[src/rtl/sort_input_packer_pkg.sv]
// Shared defaults for the sort input packer and the downstream sorter.
// Both sides import this so frame geometry and pad-count width always agree.
package sort_input_packer_pkg;

    localparam int DEF_N  = 4;
    localparam int DEF_BW = 8;
    localparam logic [DEF_BW-1:0] DEF_PAD = '1;

    // Width needed to count 0..n pad elements.
    function automatic int padCntWidth(input int n);
        return $clog2(n + 1);
    endfunction

endpackage

[src/rtl/sort_input_packer.sv]
// Collects a stream of elements into N-wide frames for the sorter, padding short
// frames on flush. A collect register feeds a single registered output slot.
module sort_input_packer
    import sort_input_packer_pkg::*;
#(
    parameter int N  = DEF_N,
    parameter int BW = DEF_BW,
    parameter logic [BW-1:0] PAD = '1
) (
    input  logic                        clk,
    input  logic                        rstn,
    input  logic                        in_valid,
    output logic                        in_ready,
    input  logic [BW-1:0]               in_data,
    input  logic                        in_flush,
    output logic                        out_valid,
    input  logic                        out_ready,
    output logic [N*BW-1:0]             out_frame,
    output logic [padCntWidth(N)-1:0]   out_pad_cnt
);

    localparam int CW = padCntWidth(N);
    localparam logic [CW-1:0] FULL = CW'(N);

    logic [CW-1:0]   fillCnt;
    logic            flushPend;
    logic [N*BW-1:0] collectReg;

    logic            accept;
    logic            slotFree;
    logic            flushReq;
    logic            loadOut;
    logic            nextFlushPend;
    logic [CW-1:0]   nextCnt;
    logic [CW-1:0]   nextFill;
    logic [CW-1:0]   loadPad;
    logic [N*BW-1:0] nextCollect;
    logic [N*BW-1:0] loadFrame;

    // in_ready depends only on registered state, never on out_ready.
    assign in_ready = (fillCnt < FULL) && !flushPend;
    assign accept   = in_valid && in_ready;
    assign slotFree = !out_valid || out_ready;
    assign flushReq = in_flush || flushPend;

    always_comb begin
        // NOTE: every signal gets a default first so no path leaves one unassigned and infers a latch.
        nextCollect   = collectReg;
        nextCnt       = fillCnt;
        loadOut       = 1'b0;
        nextFlushPend = 1'b0;

        if (accept) begin
            nextCollect[int'(fillCnt)*BW +: BW] = in_data;
            nextCnt = fillCnt + 1'b1;
        end

        loadFrame = nextCollect;
        for (int i = 0; i < N; i++) begin
            if (i >= int'(nextCnt)) loadFrame[i*BW +: BW] = PAD;
        end
        loadPad  = FULL - nextCnt;
        nextFill = nextCnt;

        // A full frame (fresh or stalled) wins; a flush of a full frame is a no-op.
        if (nextCnt == FULL) begin
            if (slotFree) begin
                loadOut  = 1'b1;
                nextFill = '0;
            end
        end else if (flushReq && nextCnt != '0) begin
            if (slotFree) begin
                loadOut  = 1'b1;
                nextFill = '0;
            end else begin
                nextFlushPend = 1'b1;
            end
        end
    end

    always_ff @(posedge clk) begin
        if (!rstn) begin
            fillCnt     <= '0;
            flushPend   <= 1'b0;
            out_valid   <= 1'b0;
            out_frame   <= '0;
            out_pad_cnt <= '0;
        end else begin
            fillCnt   <= nextFill;
            flushPend <= nextFlushPend;
            if (loadOut) begin
                out_valid   <= 1'b1;
                out_frame   <= loadFrame;
                out_pad_cnt <= loadPad;
            end else if (out_ready) begin
                out_valid <= 1'b0;
            end
        end
    end

    // NOTE: collectReg is pure datapath qualified by fillCnt, so it carries no reset.
    always_ff @(posedge clk) begin
        collectReg <= nextCollect;
    end

endmodule

[config.mk]
export PLATFORM = asap7
export DESIGN_NAME = sort_input_packer
export DESIGN_NICKNAME = d
export VERILOG_FILES = /design/src/rtl/sort_input_packer_pkg.sv /design/src/rtl/sort_input_packer.sv
export SDC_FILE = /design/constraint.sdc
export NUM_CORES = 1
export LEC_CHECK = 0
export ABC_CLOCK_PERIOD_IN_PS = 585
export BUFFER_PORTS_ARGS = -buffer_cell BUFx2_ASAP7_75t_R
export CAP_MARGIN = 20
export CORE_MARGIN = 1.2
export CORE_UTILIZATION = 58
export CORNER = WC
export DETAILED_ROUTE_END_ITERATION = 10
export GPL_ROUTABILITY_DRIVEN = 1
export GPL_TIMING_DRIVEN = 0
export PLACE_DENSITY = 0.79
export SYNTH_ARGS = -nofsm -noshare
export SYNTH_HDL_FRONTEND = slang
export SYNTH_SLANG_ARGS = --single-unit
[constraint.sdc]
# times in ps, capacitances in fF
create_clock -name clk -period 585 [get_ports clk]
set_input_delay 0 -clock clk [delete_from_list [all_inputs] [get_ports clk]]
set_output_delay 0 -clock clk [all_outputs]
set_load 2 [all_outputs]
Word level (Yosys, flattened, before mapping)
Index checks and enable logic that the tools add are counted.
{"block": "classes", "add_sub_neg": 3, "n_mul": 0, "div_mod_pow": 0, "order_cmp": 5, "n_eq_ne": 1, "shifts": 2, "mux": 16, "bitwise": 2, "reduce_logical": 10}
{"op": "$neg A6 Y33", "n": 1}
{"op": "$shift A8 B33 Y32 const A", "n": 1}
{"op": "$shiftx A8 B33 Y32", "n": 1}
{"op": "$bwmux W32", "n": 1}
{"op": "$mux W32", "n": 1}
{"op": "$mux W8", "n": 4}
{"op": "$mux W3", "n": 4}
{"op": "$ge A1 B3 Y1 const A", "n": 2}
{"op": "$ge A2 B3 Y1 const A", "n": 2}
{"op": "$mux W1", "n": 6}
{"op": "$add A3 B1 Y3 const B", "n": 1}
{"op": "$eq A3 B3 Y1 const B", "n": 1}
{"op": "$logic_and A1 B1 Y1", "n": 3}
{"op": "$lt A3 B3 Y1 const B", "n": 1}
{"op": "$reduce_bool A3 Y1", "n": 1}
{"op": "$reduce_or A3 Y1", "n": 1}
{"op": "$sub A3 B3 Y3 const A", "n": 1}
{"op": "$logic_not A1 Y1", "n": 2}
{"op": "$logic_or A1 B1 Y1", "n": 2}
{"op": "$not A1 Y1", "n": 2}
{"op": "$reduce_bool A2 Y1", "n": 1}
{"block": "totals", "register_bits": 72, "latchBits": 0, "ramBits": 0, "rom_bits": 0, "inputBits": 13, "out_inout_bits": 37, "word_cells": 45, "n_memories": 0}

Logic depth before layout (Yosys ltp)
Gate-level depths: netlist of run 1.
{"block": "depth", "depth_word": 9, "mapped_depth": 9, "ltp_nobuf": 5}

Least setup slack after synthesis of run 1
Ideal clock, no wire load.
{"block": "synth_timing", "kind": "register to register", "from": "register fillCnt[2]", "to": "register out_frame[16]", "setup_ps": 7.9, "arrival_time_ps": 428.4, "t_required_ps": 577.1, "setup_slack_ps": 148.7, "path_stages_with_launch": 7, "path_buffers": 2, "synth_period_minus_slack_ps": 436.3, "path_cell_list": "DFFHQNx1 -> BUFx6f -> AO32x1 -> AOI221x1 -> OR4x1 -> OA211x2 -> BUFx6f"}
{"block": "synth_via", "elab_chain_cells": 8, "word_cells_on_any_way": 17, "cone_classes": "add/sub (2); order compare (2); eq/ne (1); shift (2); mux (6); reduce/logical (4)"}
{"item": "start, declared", "line_no": "sort_input_packer.sv:25", "text": "logic [CW-1:0] fillCnt;"}
{"item": "start signal, assigned", "line_no": "sort_input_packer.sv:89", "text": "fillCnt <= nextFill;"}
{"item": "parallel branches: the longest is 8 deep, another holds $neg A6 Y33"}
{"item": "end signal, assigned", "line_no": "sort_input_packer.sv:93", "text": "out_frame <= loadFrame;"}
{"item": "end, declared", "line_no": "sort_input_packer.sv:18", "text": "output logic [N*BW-1:0] out_frame,"}
Parallel ways; which one is timed is not known.
A chain may end at the register's enable or synchronous reset.

Worst setup path in the final report of run 1
{"block": "layout_timing", "from": "register fillCnt[2]", "to": "register out_frame[17]"}
The elaborated chain is that of the path after synthesis.

==> impl_metrics.toml, run 1 <==
[run_status]
status = "finished clean"

[clocking]
clockRootBuffer = "BUFx2"
numCtsBuffers = 9
ctsResizeCount = 0
cts_tree = "done"
clk_path_buf_depth = 2
clkTransAtPathRegs_ps = 49
post-cts-setup-buffers = 0
clk_latency_ps = 95
htreeDepth = 3
clock_sinks = 72
cts_hold_buffers = 19

[worst_hold_path]
min_from = "in_data[2]"
min_path_type = "input port to register"
holdPathStages = 4
holdPathEnd = "collectReg[18]"

[critical_path]
r2r_start = "fillCnt[2]"
critPathMaxFanout = 10
reg2regPathDepth = 6
startpoint_type = "register"
r2r_end = "out_frame[17]"
r2r_setup_slack_ps = 92
cp.arrival_ps = 587
path_class = "register to register"
required_ps = 679
worstSetupEndpointType = "register"

[global_route]
track_usage = 0.08577
grt_pass1_vias = 3149
grt_pass1_wl_um = 1467
grt_start_max_net_pins = 11
gr-total-overflow = 0

[floorplan]
initial_core_util = 0.6103
rows = 32
core_area_um2 = 77.45
io_pins = 50
die_w_um = 11.43
dieArea_um2 = 130.6
die_y_um = 11.43

[route]
dr.pass1.iters = 4
wire_per_inst_um = 1.795
vias = 3423
drtIter0Drc = 133
vias_per_cell = 6.557
drc = 0
ant_nets = 0
routed_wl_um = 937

[logic_synthesis]
yosys_register_bits = 72
yosys.cell_types.count = 27
yosysSeqAreaShare = 0.4442
synth_nets = 383
synth_area_um2 = 47.27
synth-warning-count = 1
syn_area_per_cell_um2 = 0.1278
synth-main-ff-cell = "DFFHQNx1"
synthArstFlopShare = 0
netlist_instances = 370

[final_layout]
antenna_cells = 0
drive_above_1_share = 0.5175
finalNetCount = 468
area_delta_synth_final_pct = 17.80
fin_cells = 522

[power_and_ir_drop]
leakage_nw = 706.3
peakVddDrop_mv = 1.618
power.density_mw_per_mm2 = 5361

[timing]
slew_headroom = 0.4137
setup_tns_ps = 0
fin_crit_sh = 0.8423
worst_pin_slew_ps = 187.6
rsz0062_at_grt = "no"
clock_skew_ps = 8.363
fmax_ghz = 2.029
final-setup-viol-count = 0
setup_ws_ps = 92.23
hold_viol_final = 0
fin_crit_ps = 492.8
maxSlewViolCount = 0

[place]
dp_slack_ps = 101.5
hpwl_um = 637.7
place.gp.congestion = 0.5375
portBuffers = 47
dp_cells = 481

[job]
maxCapViolations = 0
-- power by group --
group          switching (mW)  internal (mW)
logic                  0.0373         0.0479
clock network          0.0365         0.0219
registers             0.00631          0.148
-- flip-flops by register name, indices dropped and copies added, names as in the netlist --
signal and cells:
out_frame 32, fillCnt 3, flushPend 1, out_valid 1, out_pad_cnt 3, collectReg 32
-- layer usage --
layer	wire (um)	vias up	part of all wire	track usage
M1	-	1371	-	-
M2	360	1801	0.38	0.1870
M3	452	212	0.48	0.1718
M4	89	39	0.095	0.03138
M5	34	0	0.036	0.02810
M6	0	0	0	0
M7	0	-	0	0
-- cell usage in the layout, fill, tap and decap left out, types with 3 or more instances in the layout --
| master | count |
|---|---|
| BUFx3 | 23 |
| OA21x2 | 40 |
| AO32x1 | 3 |
| BUFx6f | 13 |
| DFFHQNx1 | 72 |
| OR3x1 | 28 |
| BUFx4f | 3 |
| OR4x1 | 18 |
| AND2x2 | 6 |
| NAND2x1 | 13 |
| AND3x1 | 3 |
| NOR2x1 | 3 |
| OR2x2 | 9 |
| AO21x1 | 11 |
| INVx1 | 63 |
| BUFx2 | 106 |
| OA211x2 | 33 |
-- worst max-delay path: stages, from the launching register on --
cell and delay (ps):
DFFHQNx1 99, BUFx6f 43, AO32x1 47, AOI221x1 93
OR4x1 113, OA211x2 68, BUFx6f 27
-- Yosys cell counts, types with 6 or more instances --
| library cell | number | area share |
|---|---|---|
| OA211x2 | 33 | 0.081 |
| BUFx3 | 23 | 0.043 |
| BUFx2 | 21 | 0.032 |
| OR3x1 | 28 | 0.052 |
| OR4x1 | 18 | 0.039 |
| DFFHQNx1 | 72 | 0.44 |
| BUFx6f | 13 | 0.040 |
| INVx1 | 63 | 0.058 |
| NAND2x1 | 13 | 0.024 |
| AO21x1 | 11 | 0.020 |
| OR2x2 | 9 | 0.017 |
| OA21x2 | 40 | 0.086 |
| AND2x2 | 6 | 0.011 |
-- kinds of logic after synthesis --
family | synth area share
buffers and inverters | 0.1767
AO/OA/AOI/OAI | 0.2054
AND/OR/NAND/NOR | 0.1703
flip-flops | 0.4442
XOR/XNOR | 0.003393
-- worst max-delay path by stage --
stage	start	end	slack, ps	cells after the start
final	fillCnt[2]	out_frame[17]	92	6
after global routing	fillCnt[0]	out_frame[17]	72	7
after CTS	fillCnt[2]	out_frame[17]	92	6
after detailed placement	fillCnt[2]	out_frame[18]	102	6
after global placement	fillCnt[2]	out_frame[23]	105	6
after floorplan	fillCnt[2]	out_frame[16]	149	6
-- through the flow --
step | hold WS (ps) | utilization | area [um2] | power (mW)
floorplan | 15.39 | - | 47.27 | 0.2268
global placement | 54.68 | 0.6787 | 52.56 | 0.2409
detailed placement | 54.68 | 0.6787 | 52.56 | 0.2421
CTS | 0.2361 | 0.7114 | 55.10 | 0.2976
global route | 0.5398 | 0.7189 | 55.68 | 0.3076
finish | 5.076 | 0.7189 | 55.68 | 0.2985
-- area by class of cell --
| cell class | count | area, um2 |
|---|---|---|
| Fill cell | 413 | 21.77 |
| Sequential cell | 72 | 21.00 |
| Multi-Input combinational cell | 176 | 17.92 |
| Buffer | 57 | 5.438 |
| Timing Repair Buffer | 74 | 5.395 |
| Inverter | 65 | 2.916 |
| Tap cell | 64 | 1.866 |
| Clock buffer | 14 | 1.152 |
(Power assumes the default switching activity.)
==> run 2, diff against run 1 <==
- ABC_AREA: default -> 1
- ABC_CLOCK_PERIOD_IN_PS: 585 -> 460
- CORE_UTILIZATION: 58 -> 59
- clock period: 585 -> 460 ps (I/O delays scaled with it)
==> impl_metrics.toml, run 2 <==
[critical_path]
startpoint_type = "register"
startpoint = "fillCnt[2]"
r2r_setup_slack_ps = 3
r2r_start = "fillCnt[2]"
cp_top_family = "buffers and inverters"
crit_top_cell = "BUFx6f"
crit_end = "out_pad_cnt[0]"
path_class = "register to register"
critPathMaxFanout = 10
cp.depth = 10
required_ps = 533
max_stage_delay_ps = 122
slowest_stage = "DFFHQNx2"
worstSetupEndpointType = "register"
path_cells = "BUFx6f > NAND3x2 > OA21x2 > BUFx6f > INVx8 > AOI21x1 > BUFx6f > BUFx12f > OAI21x1 > AOI21x1"
crit_buf_inv = 5
reg2regPathDepth = 10
r2r_end = "out_pad_cnt[0]"
cp.arrival_ps = 530

[route]
routed_wl_um = 1002
vias_per_cell = 6.061
drc = 0
m2Wirelength_um = 410
vias = 3649
wl_m3_um = 492
ant_nets = 0
dr.pass1.iters = 3
drtIter0Drc = 59
wire_per_inst_um = 1.664
wl_m4_um = 72

[final_layout]
layout_commonest_cell = "BUFx2"
top_regs = "collectReg: 32 flops, out_frame: 32 flops"
antenna_cells = 0
area_delta_synth_final_pct = 20.14
drive_above_1_share = 0.3515
final_core_util = 0.7459
layout_common_cells = "106 x BUFx2, 80 x OAI21x1, 71 x DFFHQNx1"
stdcell_area_um2 = 68.89
finalNetCount = 541

[timing]
fin_crit_ps = 456.9
final-setup-viol-count = 0
fmax_ghz = 2.188
worst_pin_slew_ps = 158.5
setup_ws_ps = 3.050
slew_headroom = 0.5046
maxSlewViolCount = 0
clock_skew_ps = 8.924
hold_viol_final = 0
fin_crit_sh = 0.9934
rsz0062_at_grt = "yes"

[logic_synthesis]
netlist_instances = 422
netlist.area_leader.share = 0.3661
ys_top_cells_by_count = "80 x OAI21x1, 72 x DFFHQNx1, 55 x NOR2x1, 52 x INVx1, 38 x AOI21x1"
synth-main-ff-cell = "DFFHQNx1"
yosysTopAreaCell = "DFFHQNx1"
synth_nets = 435
yosysSeqAreaShare = 0.3661
yosys-top-cells-area = "DFFHQNx1 37%, OAI21x1 16%, NAND3x1 9.8%, NOR2x1 8.4%, AOI21x1 7.7%"
synthArstFlopShare = 0
yosysMostFrequentCell = "OAI21x1"
yosys.cell_types.count = 24
syn_area_per_cell_um2 = 0.1359
synth-warning-count = 1
synth_area_um2 = 57.34
yosys_register_bits = 72

[clocking]
clkTransAtPathRegs_ps = 56
cts_tree = "done"
numCtsBuffers = 9
clk_latency_ps = 98
clockRootBuffer = "BUFx2"
clk_path_buf_depth = 2
htreeDepth = 3
clock_sinks = 72

[place]
dp_slack_ps = -57.38
hpwl_um = 745.1
portBuffers = 49
place.gp.congestion = 0.5437
dpl_cell_area_um2 = 62.96

[floorplan]
rows = 35
initial_core_util = 0.6208
die_w_um = 12.26
die_y_um = 12.26
io_pins = 50
core_area_um2 = 92.36
dieArea_um2 = 150.3

[global_route]
track_usage = 0.08516
grt_pass1_wl_um = 1655
grt_start_max_net_pins = 12
gr-total-overflow = 0
grt_pass1_vias = 3594

[power_and_ir_drop]
p_total_uw = 452.9
power.density_mw_per_mm2 = 6574
leakage_nw = 801.9
peakVddDrop_mv = 1.955

[worst_hold_path]
min_path_type = "input port to register"

[run_status]
status = "finished clean"

[job]
maxCapViolations = 0
## run 2: cell types whose count changed in the layout (fill, tap and decap cells not counted), sizes merged, moves of 32 or more
| cell | change |
|---|---|
| AOI21 | +37 |
| NAND3 | +35 |
| NOR2 | +57 |
| OA21 | -37 |
| OA211 | -32 |
| OAI21 | +80 |
## run 2: worst min-delay path, delay by kind of cell
| family | cells | cell delay, ps |
|---|---|---|
| buffers and inverters | 3 | 87 |
| and+or+nand+nor | 2 | 46 |
## run 2: routing by layer
metal / track usage / part of all wire / vias to the layer above
M6: 0 / 0 / 0
M7: 0 / 0 / -
M5: 0.02523 / 0.026 / 0
M4: 0.02688 / 0.072 / 27
M1: - / - / 1561
M2: 0.1909 / 0.41 / 1935
M3: 0.1708 / 0.49 / 126
## run 2: worst min path at each step
stage | start | to | slack, ps | depth (start not counted)
2_1_floorplan | in_data[2] | collectReg[10] | 12 | 2
3_3_place_gp | rstn | out_valid | 42 | 2
3_5_place_dp | rstn | out_valid | 44 | 2
4_1_cts | in_data[4] | collectReg[12] | 0.1 | 5
5_1_grt | in_data[5] | collectReg[21] | 0.8 | 5
6_report | in_data[5] | collectReg[21] | 6 | 5
## run 2: timing repair
action	CTS	global route
hold endpoints to repair	67	7
pin swaps	2	1
cloned	0	0
hold buffers	26	6
setup endpoints to repair	46	35
resized for setup	4	12
setup buffers	8	6
## run 2: kinds of logic after synthesis
| logic type | share of synthesized area |
|---|---|
| xor gates and xnor gates | 0.008391 |
| AOI/OAI and AO/OA | 0.2550 |
| and+or+nand+nor | 0.2672 |
| buffers and inverters | 0.1032 |
| DFF | 0.3661 |
## run 2: final cells by class
type,instances,area [um2]
clock buffers,14,1.458
multi-input cells,268,30.66
clock inverters,1,0.07290
flip-flops and latches,72,21.01
well taps,70,2.041
fillers,479,23.47
repair buffers,95,7.261
inverters,57,2.712
plain buffers,25,3.674
## run 2: report_power, final
group          internal, mW  leakage, nW  switching (mW)
registers             0.195          215         0.00878
logic                0.0669          561          0.0892
clock network        0.0421         25.1          0.0498
total                 0.304          802           0.148
## run 2: stage by stage
step	instances	hold WS [ps]	TNS [ps]
detailed placement	541	44.00	-1870
global route	602	0.7507	-113.6
floorplan	422	11.84	0
CTS	590	0.1168	0
global placement	541	41.72	-1757
finish	602	5.933	0
